[config.mk]
export PLATFORM = asap7
export DESIGN_NAME = jt900h_ramarb
export DESIGN_NICKNAME = d
export VERILOG_FILES = /design/src/rtl/jt900h_ramarb.sv
export SDC_FILE = /design/constraint.sdc
export NUM_CORES = 1
export LEC_CHECK = 0
export BUFFER_PORTS_ARGS = -buffer_cell BUFx4_ASAP7_75t_R
export CAP_MARGIN = 5
export CORE_MARGIN = 2
export CORE_UTILIZATION = 46
export CORNER = TC
export DETAILED_ROUTE_END_ITERATION = 10
export HOLD_SLACK_MARGIN = 15.0
export PLACE_DENSITY = 0.84
export SLEW_MARGIN = 20
export SYNTH_ARGS = -nofsm -noshare
export SYNTH_HDL_FRONTEND = slang
export SYNTH_SLANG_ARGS = --single-unit
[constraint.sdc]
# times in ps, capacitances in fF
create_clock -name clk -period 240 [get_ports clk]
set_clock_uncertainty 20 [all_clocks]
set_input_delay 0 -clock clk [delete_from_list [all_inputs] [get_ports clk]]
set_output_delay 0 -clock clk [all_outputs]
set_load 5 [all_outputs]
[src/rtl/jt900h_ramarb.sv]
// jt900h main RAM arbiter: one 16-bit byte-writable RAM port shared
// between the CPU and a second bus master (DMA / debug engine).

module jt900h_ramarb #(
   parameter int RDLAT    = 0,
   parameter bit CPU_PRIO = 1'b0
) (
   input  logic        clk,
   input  logic        rst,
   input  logic        cen,
   input  logic        cpu_req,
   input  logic [23:0] cpu_addr,
   input  logic [1:0]  cpu_we,
   input  logic [15:0] cpu_din,
   output logic [15:0] cpu_dout,
   output logic        cpu_ack,
   input  logic        dma_req,
   input  logic [23:0] dma_addr,
   input  logic [1:0]  dma_we,
   input  logic [15:0] dma_din,
   output logic [15:0] dma_dout,
   output logic        dma_ack,
   output logic [23:0] ram_addr,
   output logic [15:0] ram_din,
   output logic [1:0]  ram_we,
   input  logic [15:0] ram_dout,
   output logic        busy
);

   typedef enum logic [1:0] {
      IDLE,
      ACCESS,
      WAIT,
      DONE
   } state_t;

   localparam logic [1:0] CNT_LOAD = 2'(RDLAT > 0 ? RDLAT - 1 : 0);

   state_t      st;
   state_t      st_nx;
   logic [1:0]  cnt;
   logic [1:0]  cnt_nx;
   logic        gnt_dma;
   logic        gnt_dma_nx;
   logic        last_dma;
   logic        last_dma_nx;
   logic        pick_dma;
   logic        cap;
   logic [1:0]  we_q;
   logic [1:0]  we_nx;
   logic [23:0] addr_nx;
   logic [15:0] din_nx;
   logic [15:0] cdout_nx;
   logic [15:0] ddout_nx;
   logic        cack_nx;
   logic        dack_nx;
   logic        busy_nx;

   // The strobe is registered but masked so it never shows in a stalled cycle
   assign ram_we = we_q & {2{cen}};

   // DMA wins only if the CPU is idle, or round-robin says it is DMA's turn
   assign pick_dma = dma_req & (~cpu_req | (~CPU_PRIO & ~last_dma));

   always_comb begin
      st_nx       = st;
      cnt_nx      = cnt;
      gnt_dma_nx  = gnt_dma;
      last_dma_nx = last_dma;
      we_nx       = we_q;
      addr_nx     = ram_addr;
      din_nx      = ram_din;
      busy_nx     = busy;
      cap         = 1'b0;
      unique case (st)
         IDLE: begin
            if (cpu_req | dma_req) begin
               gnt_dma_nx  = pick_dma;
               last_dma_nx = pick_dma;
               addr_nx     = pick_dma ? dma_addr : cpu_addr;
               we_nx       = pick_dma ? dma_we   : cpu_we;
               din_nx      = pick_dma ? dma_din  : cpu_din;
               busy_nx     = 1'b1;
               st_nx       = ACCESS;
            end
         end
         ACCESS: begin
            we_nx = 2'b00;
            if (RDLAT == 0) begin
               cap   = 1'b1;
               st_nx = DONE;
            end else begin
               cnt_nx = CNT_LOAD;
               st_nx  = WAIT;
            end
         end
         WAIT: begin
            if (cnt == 2'd0) begin
               cap   = 1'b1;
               st_nx = DONE;
            end else begin
               cnt_nx = cnt - 2'd1;
            end
         end
         DONE: begin
            busy_nx = 1'b0;
            st_nx   = IDLE;
         end
         default: st_nx = IDLE;
      endcase
   end

   always_comb begin
      cack_nx  = 1'b0;
      dack_nx  = 1'b0;
      cdout_nx = cpu_dout;
      ddout_nx = dma_dout;
      if (cap) begin
         if (gnt_dma) begin
            ddout_nx = ram_dout;
            dack_nx  = 1'b1;
         end else begin
            cdout_nx = ram_dout;
            cack_nx  = 1'b1;
         end
      end
   end

   always_ff @(posedge clk) begin
      if (rst) begin
         st       <= IDLE;
         cnt      <= 2'd0;
         gnt_dma  <= 1'b0;
         last_dma <= 1'b1;
         we_q     <= 2'b00;
         ram_addr <= 24'd0;
         ram_din  <= 16'd0;
         cpu_dout <= 16'd0;
         dma_dout <= 16'd0;
         cpu_ack  <= 1'b0;
         dma_ack  <= 1'b0;
         busy     <= 1'b0;
      end else if (cen) begin
         st       <= st_nx;
         cnt      <= cnt_nx;
         gnt_dma  <= gnt_dma_nx;
         last_dma <= last_dma_nx;
         we_q     <= we_nx;
         ram_addr <= addr_nx;
         ram_din  <= din_nx;
         cpu_dout <= cdout_nx;
         dma_dout <= ddout_nx;
         cpu_ack  <= cack_nx;
         dma_ack  <= dack_nx;
         busy     <= busy_nx;
      end
   end

endmodule
-- Word level (Yosys, flattened, before mapping)
Cells that the tools add are included.
- register bits after elaboration: 83
- latch bits: 0
- memory bits (writable): 0
- ROM bits: 0
- input port bits: 105
- output and inout bits: 77
- logic and storage cells: 53
- memories kept: 0
- add/sub/neg operators: 1
- multiply operators: 0
- div/mod/pow operators: 0
- order comparisons: 0
- eq/ne operators: 5
- shift-type cells: 0
- mux-type cells: 16
- bitwise logic cells: 8
- reduce and logical (&&, ||, !) cells: 11
- operators with widths (operator ; number):
    24-bit two-way mux ; 1
    3-bit AND reduction ; 7
    16-bit two-way mux ; 1
    2-bit two-way mux ; 4
    2-bit case mux with 4 select lines ; 1
    1-bit two-way mux ; 6
    2-bit equality test (second input constant) ; 2
    2-bit logical NOT ; 2
    2-bit inequality test (second input constant) ; 2
    1-bit NOT ; 4
    1-bit case mux with 2 select lines ; 2
    2-bit case mux with 2 select lines ; 1
    2-bit nonzero test ; 2
    2-bit bitwise AND ; 1
    2-bit by 1-bit equality test with 1-bit output (second input constant) ; 1
    1-bit OR ; 2
    2-bit by 1-bit subtractor with 2-bit output (second input constant) ; 1
    1-bit bitwise AND ; 1

-- Longest topological paths before layout
Gate-level depths: netlist (run 1).
- depth after elaboration: 6
- depth in mapped cells: 7
- gate-level depth less buffers: 4

-- Worst setup path before layout (run 1)
Ideal clock, no wire load.
- path kind: register to register
- from: reg st[0]
- to: reg cpu_dout[4]
- setup time: 20.6 ps
- arrival time: 208.2 ps
- data required time: 199.4 ps
- path slack: -8.8 ps
- cell stages (with the launch flop): 7
- path buffers: 2
- clock period less this slack: 248.8 ps
- cells stage by stage: DFFHQNx1 -> AND3x1 -> NAND2x1 -> AO21x1 -> BUFx3 -> BUFx3 -> AOI221x1
- longest elaborated chain between the ends: 3
- elaborated cells on any way between the ends: 4
- classes of those cells: eq/ne (2); mux (1); reduce/logical (1)
- RTL lines (what ; line ; text):
    start: declaration ; 39 ; state_t st;
    start signal: assignment ; 144 ; st <= st_nx;
    2-bit equality test / 2-bit by 1-bit equality test with 1-bit output (equally long branches) ; 75 ; unique case (st)
    1-bit case mux with 2 select lines * ; 75 ;
    3-bit AND reduction (no line) * ; n/a ;
    end signal: assignment ; 151 ; cpu_dout <= cdout_nx;
    end: declaration ; 15 ; output logic [15:0] cpu_dout,
Every way passes the cells marked *; elsewhere a longest branch is shown, timed or not.
A chain may end at the register's enable or synchronous reset.

-- Worst setup path in the final report (run 1)
- from: reg st[0]
- to: reg ram_addr[7]
- longest elaborated chain between the ends: 2
- RTL lines (what ; line ; text):
    2-bit logical NOT ; 75 ;
    3-bit AND reduction (no line) ; n/a ;
    end signal: assignment ; 149 ; ram_addr <= addr_nx;
    end: declaration ; 23 ; output logic [23:0] ram_addr,
Every way passes these cells.

==> results of run 1 <==
[sequential cells by signal (all words and copies together), names as in the netlist]
register and cells:
ram_addr 24, cpu_ack 1, dma_ack 1, cnt 2, gnt_dma 1, busy 1, st 2, we_q 2
cpu_dout 16, dma_dout 16, last_dma 1, ram_din 16
[metal layers]
metal / vias up / global-route usage [%]
M7: - / 0
M2: 3798 / 18.5
M1: 2668 / -
M5: 0 / 4.63
M4: 172 / 3.68
M3: 652 / 20.4
M6: 0 / 0
[cells by family (layout without fill, tap and decap cells)]
logic type,after synthesis,count (layout),synth area share [%]
compound gates,176,176,34.0
buf+inv,136,653,12.8
flops,83,83,39.6
simple gates,94,94,13.6
[timing repair]
item | in CTS | in global routing
setup endpoints to repair | 0 | 33
endpoints found under the hold margin | 82 | 51
hold buffers | 152 | 177
resized for setup | 0 | 2
setup buffers | 0 | 3
[tightest hold or removal path, stage by stage]
cell	delay, ps
BUFx2	15
BUFx4	24
BUFx2	18
AO21x1	19
AO32x1	24
BUFx2	18
[cell type report]
type	count	area (um^2)	area share [%]
clock buffers	14	1.50	1.39
repair buffers	545	46.3	43.0
clock inverters	1	0.0729	0.0677
flip-flops and latches	83	24.2	22.5
inverters	93	4.10	3.80
multi-input cells	270	29.1	27.0
well taps	84	2.45	2.27
[power by group]
part	switching (uW)	total [uW]	leakage [uW]	internal, uW
Sequential	14.8	464	0.0185	449
Combinational	200	437	0.0857	236
Clock	145	255	0.00187	110
[through the flow]
step | cell area (um^2) | total power, uW | hold slack [ps] | cells
finish | 108 | 1160 | 16.7 | 1090
global route | 108 | 1180 | 16.3 | 1090
CTS | 94.5 | 1080 | -30.7 | 910
detailed placement | 81.8 | 807 | 20.4 | 743
global placement | 81.8 | 803 | 19.0 | 743
floorplan | 61.3 | 689 | -7.02 | 489
[path summary, 6_finish.rpt]
check | startpoint | end | slack, ps | cells after the start
setup reg to reg | st[0] | ram_addr[7] | -7 | 4
hold reg to reg | cpu_dout[2] | cpu_dout[2] | 42 | 1
setup / recovery | st[0] | ram_addr[7] | -7 | 4
hold / removal | cpu_we[1] | we_q[1] | 17 | 6
[Yosys cell counts]
master	n
INVx1	92
AO21x1	88
DFFHQNx1	83
OA211x2	45
AND2x2	44
AOI221x1	32
BUFx2	28
NOR2x1	21
AND3x1	14
BUFx3	9
NAND2x1	8
BUFx6f	6
AOI21x1	4
OR2x2	3
AO32x1	2
OA21x2	2
OAI21x1	2
OR3x1	2
AND4x1	1
AO221x1	1
INVx3	1
NAND2x2	1
==> metrics.yaml, run 1 <==
status:
  outcome: "complete, but fails checks"
  violations: "setup timing"
clock_network:
  clock_latency_ps: 67
  htree_levels: 3
  root_buffer: "BUFx4"
  cts.path.max_buffers: 2
  cts_tree: "built"
  cts_num_sinks: 83
  clkTransAtPathRegs_ps: 25
  cts_buffers: 9
route:
  wl_m4_um: 269
  dr.pass1.iters: 4
  maxUsedRoutingLayer: "M5"
  drt-vias-per-instance: 6.69
  drt-m2-wl_um: 758
  drc: 0
  antenna_left: 0
  dr_wl_m3_um: 1380
  wirelength_um: 2620
  wl_per_cell_um: 2.40
  num_vias: 7290
  first_iter_violations: 154
layout:
  syn2layout_area_growth_pct: 76.4
  final_util_pct: 83.0
  final_common_cell: "BUFx2"
  nNetsFinal: 1107
  final_cell_mix: "331 x BUFx2, 190 x BUFx4, 92 x INVx1"
  diodes: 0
  drive_gt1_share_pct: 65.2
  fillerInstances: 408
timing:
  fin_ws_ps: -7.02
  slew_viol_final: 0
  slew_headroom_pct: 69.2
  max_clock_freq_mhz: 4050
  fin_setup_tns_ps: -83.0
  period_needed_ps: 247
  worst_slew_pin_slew_ps: 98.6
  period_share_pct: 103
  hold_violations: 0
  setup_violations: 40
  grt_setup_unrepaired: "true"
die:
  rows: 42
  start_util_pct: 47.0
  die-area_um2: 241
  die_y_um: 15.5
  die_w_um: 15.5
  num_io_pins: 182
  coreArea_um2: 130
placed_design:
  dp_hpwl_um: 1350
  place_ws_ps: 9.08
  io_buffers: 181
  routabilityCongestion: 0.565
worst_setup_path:
  path_max_fanout: 37
  crit_buf_inv: 2
  slowest_stage: "DFFHQNx1"
  cp-end-kind: "flop"
  cp_cell_sequence: "BUFx3 -> BUFx6f -> AO21x1 -> OA211x2"
  crit_family: "compound AO/OA/AOI/OAI gates"
  required_ps: 280
  crit_type: "reg2reg"
  worstSetupStartpointType: "flop"
  critPathMaxStageDelay_ps: 69
  arrival_ps: 287
power_and_ir_drop:
  p_leak_uw: 0.106
  ir_drop_mv: 4.86
  cellPowerDensity_nw_per_um2: 10700
global_routing:
  grt_pass1_vias: 5751
  grt_max_degree: 46
  grt_remaining_overflow: 0
  track_usage_pct: 9.70
  grt_pass1_wl_um: 3010
logic_synthesis:
  yosys-top-cells-area: "DFFHQNx1 40%, AO21x1 13%, AOI221x1 11%"
  synth_area_leader_cell: "DFFHQNx1"
  synthCells: 489
  syn-cell-area_um2: 61.1
  synthesis.nets: 594
  synth_seq_area_share_pct: 39.6
  synth-seq-cells: 83
  synth_area_per_cell_um2: 0.125
  ys_types: 22
  yosys_warnings: 1
  synth_top_area_share_pct: 39.6
run:
  drv_cap: 0
hold_path:
  hold_path.class: "in2reg"
Power figures use the tool's default switching activity.
==> run 2: changes to the inputs <==
Settings changed: CORE_MARGIN 2 to default, CORE_UTILIZATION 46 to 51, CTS_CLUSTER_DIAMETER from default to 40, PLACE_DENSITY 0.84 to 0.87.
Clock period 240 ps to 260 ps, I/O delays scaled along.
==> metrics.yaml, run 2 (synthesis gave the netlist of run 1 again) <==
power_and_ir_drop:
  cellPowerDensity_nw_per_um2: 10200  # -4.8%
  ir_drop_mv: 8.04  # +65%
  switching_power_uw: 338  # -6.3%
  p_leak_uw: 0.103  # -2.7%
  intPower_uw: 744  # -6.4%
  comb_power_share_pct: 36.3  # -1.5 points
  p_seq_share_pct: 39.7  # -0.4 points
  clock_power_share_pct: 24.0  # +1.9 points
  swShare_pct: 31.2  # +0.032 points
layout:
  syn2layout_area_growth_pct: 73.5
  nNetsFinal: 1088  # -1.7%
  final_cell_mix: "328 x BUFx2, 190 x BUFx4, 91 x INVx1"
  drive_gt1_share_pct: 64.9  # -0.33 points
  diodes: 0  # unchanged
  stdcell_count: 1068  # -2.0%
  final_util_pct: 89.9  # +7.0 points
  regMostFlops: "ram_addr"
  largest_register_ffs: 24  # unchanged
  final_common_cell: "BUFx2"
route:
  antenna_left: 0  # unchanged
  first_iter_violations: 199  # +29%
  drt-vias-per-instance: 6.91  # +3.3%
  wirelength_um: 2540  # -2.9%
  dr.pass1.iters: 4  # unchanged
  num_vias: 7379  # +1.2%
  drc: 0  # unchanged
  wl_per_cell_um: 2.38  # -0.94%
die:
  die_y_um: 12.9  # -17%
  coreArea_um2: 118  # -9.3%
  rows: 40  # -4.8%
  die-area_um2: 167  # -30%
  die_w_um: 12.9  # -17%
  num_io_pins: 182  # unchanged
  start_util_pct: 51.8  # +4.8 points
global_routing:
  grt_pass1_vias: 6020  # +4.7%
  grt_pass1_wl_um: 2920  # -3.0%
  grt_remaining_overflow: 0  # unchanged
  grt_max_degree: 43  # -6.5%
  track_usage_pct: 13.6  # +3.9 points
worst_setup_path:
  arrival_ps: 301  # +14 ps
  r2r-end: "ram_addr[14]"
  path_max_fanout: 24  # -35%
  crit_start: "last_dma"
  critPathMaxStageDelay_ps: 76  # +7 ps
  endpoint: "ram_addr[14]"
  reg2reg_depth: 6  # +2
  cpMostUsedCell: "BUFx2"
  r2r_slack_ps: -8  # about the same
  required_ps: 293  # +13 ps
  worstSetupStartpointType: "flop"
  crit_type: "reg2reg"
  cp_cell_sequence: "OA21x2 -> BUFx2 -> BUFx6f -> AND2x2 -> BUFx2 -> OA211x2"
  cp-end-kind: "flop"
  r2r_start: "last_dma"
  slowest_stage: "DFFHQNx1"
timing:
  period_needed_ps: 268  # +20.6 ps
  fin_setup_tns_ps: -55.7  # +27.3 ps
  setup_violations: 19  # -53%
  fin_ws_ps: -7.58  # -0.551 ps
  hold_violations: 0  # unchanged
  slew_headroom_pct: 73.0  # +3.8 points
  max_clock_freq_mhz: 3740  # -7.7%
  period_share_pct: 103  # about the same
  slew_viol_final: 0  # unchanged
  worst_slew_pin_slew_ps: 86.5  # -12.1 ps
clock_network:
  cts_tree: "built"
  root_buffer: "BUFx4"
  cts.path.max_buffers: 2  # unchanged
  cts_num_sinks: 83  # unchanged
  clkTransAtPathRegs_ps: 27  # +2 ps
  htree_levels: 3  # unchanged
  clock_latency_ps: 65  # -2 ps
  cts_buffers: 9  # unchanged
status:
  violations: "setup timing"
  outcome: "complete, but fails checks"
placed_design:
  io_buffers: 181  # unchanged
  dp_cells: 725  # -2.4%
  routabilityCongestion: 0.544  # -3.7%
  dp_hpwl_um: 1120  # -17%
hold_path:
  hold_path.class: "in2reg"
  hp-start: "ram_dout[0]"
run:
  drv_cap: 0  # unchanged
-- run 2: layout make-up --
type                            count  area, um^2
Timing Repair Buffer              526        44.4
Multi-Input combinational cell    270        29.1
Sequential cell                    83        24.2
Fill cell                         340        11.9
Inverter                           93        4.11
Tap cell                           80        2.33
Clock buffer                       13        1.62
Clock inverter                      3       0.219
-- run 2: what timing repair did --
action	4_1_cts	5_1_grt
setup endpoints to repair	0	33
endpoints found under the hold margin	82	43
setup buffers	0	1
hold buffers	150	176
resized for setup	0	7
-- run 2: routing by layer --
metal	track usage (%)	vias up	wire [um]	share of wire, %
M3	29.4	776	1340	53
M2	26.6	3771	674	27
M4	4.31	193	296	12
M1	-	2631	-	-
M5	5.86	6	229	9.0
M7	0	-	3	0.12
M6	0	2	1	0.039
-- run 2: worst min path at each step --
| stage | cells after the start | to | slack, ps |
|---|---|---|---|
| after floorplan | 2 | cpu_dout[13] | -7 |
| final | 7 | dma_dout[0] | 19 |
| after global routing | 7 | cpu_dout[14] | 19 |
| after global placement | 2 | cnt[0] | 17 |
| after detailed placement | 2 | cpu_ack | 18 |
| after CTS | 3 | ram_din[8] | -31 |
-- run 2: power groups by stage --
stage | clock network (uW) | logic (uW) | registers [uW]
6_report | 260 | 393 | 429
5_1_grt | 268 | 402 | 430
4_1_cts | 252 | 329 | 427
3_5_place_dp | 0 | 291 | 443
3_3_place_gp | 0 | 287 | 443
2_1_floorplan | 0 | 194 | 441
-- run 2: worst max-delay path, delay by kind of cell, from the launching register on --
kind	cells	cell delay, ps
AO/OA/AOI/OAI	2	61
buffers and inverters	3	62
flip-flops	1	76
AND/OR/NAND/NOR	1	28
-- run 2: per-stage QoR --
step | total power [uW] | setup slack [ps] | hold slack [ps] | cell area, um^2
finish | 1080 | -7.58 | 18.9 | 106
global route | 1100 | -9.14 | 18.6 | 106
CTS | 1010 | 6.71 | -31.1 | 92.9
detailed placement | 733 | 11.6 | 18.3 | 80.1
global placement | 730 | 15.6 | 17.4 | 80.1
floorplan | 635 | 11.2 | -7.02 | 61.1
==> run 3: changes to the inputs <==
Settings changed: BUFFER_PORTS_ARGS -buffer_cell BUFx4_ASAP7_75t_R to -buffer_cell BUFx2_ASAP7_75t_R.
==> metrics.yaml, run 3 (synthesis gave the netlist of run 1 again) <==
clock_network:
  clkTransAtPathRegs_ps: 28  # about the same
  cts.path.max_buffers: 2  # unchanged
  root_buffer: "BUFx4"
  cts_setup_buffers: 0  # unchanged
  cts_tree: "built"
  htree_levels: 3  # unchanged
  clock_latency_ps: 65  # about the same
  cts_buffers: 9  # unchanged
  cts_num_sinks: 83  # unchanged
power_and_ir_drop:
  ir_drop_mv: 8.79  # +9.3%
  power.total_uw: 1100  # +1.5%
  p_leak_uw: 0.0931  # -9.8%
  cellPowerDensity_nw_per_um2: 10900  # +6.3%
die:
  die_y_um: 12.9  # unchanged
  rows: 40  # unchanged
  num_io_pins: 182  # unchanged
  die_w_um: 12.9  # unchanged
  die-area_um2: 167  # unchanged
  start_util_pct: 51.8  # unchanged
  coreArea_um2: 118  # unchanged
layout:
  largest_register_ffs: 24  # unchanged
  stdcell_count: 1071  # +0.28%
  final_util_pct: 85.9  # -4.0 points
  diodes: 0  # unchanged
  fillerInstances: 390  # +15%
  syn2layout_area_growth_pct: 65.8
  nNetsFinal: 1091  # +0.28%
  regMostFlops: "ram_addr"
  drive_gt1_share_pct: 64.8  # -0.095 points
  final_common_cell: "BUFx2"
  final_cell_mix: "512 x BUFx2, 92 x INVx1, 88 x AO21x1"
placed_design:
  routabilityCongestion: 0.558  # +2.6%
  dp_hpwl_um: 1050  # -6.6%
  io_buffers: 181  # unchanged
  dp_cells: 725  # unchanged
  place_ws_ps: 4.05  # -7.53 ps
timing:
  hold_violations: 11  # +11
  timing.hold.ws_ps: -2.38  # -21.3 ps
  setup_violations: 12  # -7
  max_clock_freq_mhz: 3680  # -1.6%
  slew_headroom_pct: 68.5  # -4.5 points
  period_needed_ps: 272  # +4.26 ps
  period_share_pct: 105  # +1.6 points
  fin_ws_ps: -11.8  # -4.26 ps
  slew_viol_final: 0  # unchanged
  worst_slew_pin_slew_ps: 101  # +14.4 ps
global_routing:
  grt_pass1_vias: 5993  # -0.45%
  grt_remaining_overflow: 0  # unchanged
  track_usage_pct: 12.8  # -0.77 points
  grt_pass1_wl_um: 2760  # -5.3%
  grt_max_degree: 46  # +7.0%
worst_setup_path:
  path_max_fanout: 42  # +75%
  required_ps: 298  # +5 ps
  crit_type: "reg2reg"
  cp-end-kind: "flop"
  worstSetupStartpointType: "flop"
  arrival_ps: 310  # +9 ps
route:
  drc: 0  # unchanged
  dr.pass1.iters: 4  # unchanged
  wl_per_cell_um: 2.27  # -4.8%
  wirelength_um: 2430  # -4.5%
  antenna_left: 0  # unchanged
  drt-vias-per-instance: 6.79  # -1.7%
  num_vias: 7273  # -1.4%
  first_iter_violations: 157  # -21%
run:
  drv_cap: 0  # unchanged
status:
  outcome: "complete, but fails checks"
  violations: "hold timing, setup timing"
hold_path:
  hold_path.class: "in2reg"
-- run 3: final timing paths --
path | from | end | slack (ps) | cells after the start
setup / recovery | last_dma | we_q[0] | -12 | 6
hold / removal | cpu_addr[14] | ram_addr[14] | -2 | 5
setup reg to reg | last_dma | we_q[0] | -12 | 6
hold reg to reg | dma_dout[5] | dma_dout[5] | 42 | 1
-- run 3: final cells by class --
type	count	area (um^2)	share of cell area, %
repair buffers	529	39.2	38.7
multi-input cells	270	29.1	28.7
flip-flops and latches	83	24.2	23.9
inverters	93	4.10	4.05
well taps	80	2.33	2.30
clock buffers	13	2.07	2.05
clock inverters	3	0.262	0.259
-- run 3: power breakdown --
group	leakage (uW)	switching, uW	internal [uW]	total [uW]
Combinational	0.0714	181	178	359
Sequential	0.0186	14.4	414	429
Clock	0.00319	146	164	310
-- run 3: through the flow --
step,TNS [ps],area [um^2]
after global routing,-51.1,101
after global placement,0,74.8
after CTS,0,88.0
after floorplan,0,61.1
after detailed placement,0,74.8
final,-51.8,101
-- run 3: routing by layer --
metal | up-vias | wire [um] | GRT usage (%) | part of all wire [%]
M4 | 197 | 273 | 4.36 | 11
M6 | 6 | 0 | 0 | 0
M7 | - | 10 | 0 | 0.41
M5 | 6 | 177 | 5.71 | 7.3
M2 | 3658 | 655 | 24.8 | 27
M1 | 2637 | - | - | -
M3 | 769 | 1310 | 27.5 | 54
-- run 3: worst max-delay path: stages, from the launching register on --
cell	delay, ps
DFFHQNx1	75
OAI21x1	27
BUFx6f	37
AO21x1	30
BUFx2	18
AO32x1	23
BUFx2	19
-- run 3: repair_timing --
action | in CTS | in global routing
hold buffers | 150 | 180
hold endpoints to repair | 82 | 48
setup endpoints to repair | 0 | 39
gates resized for setup | 0 | 3
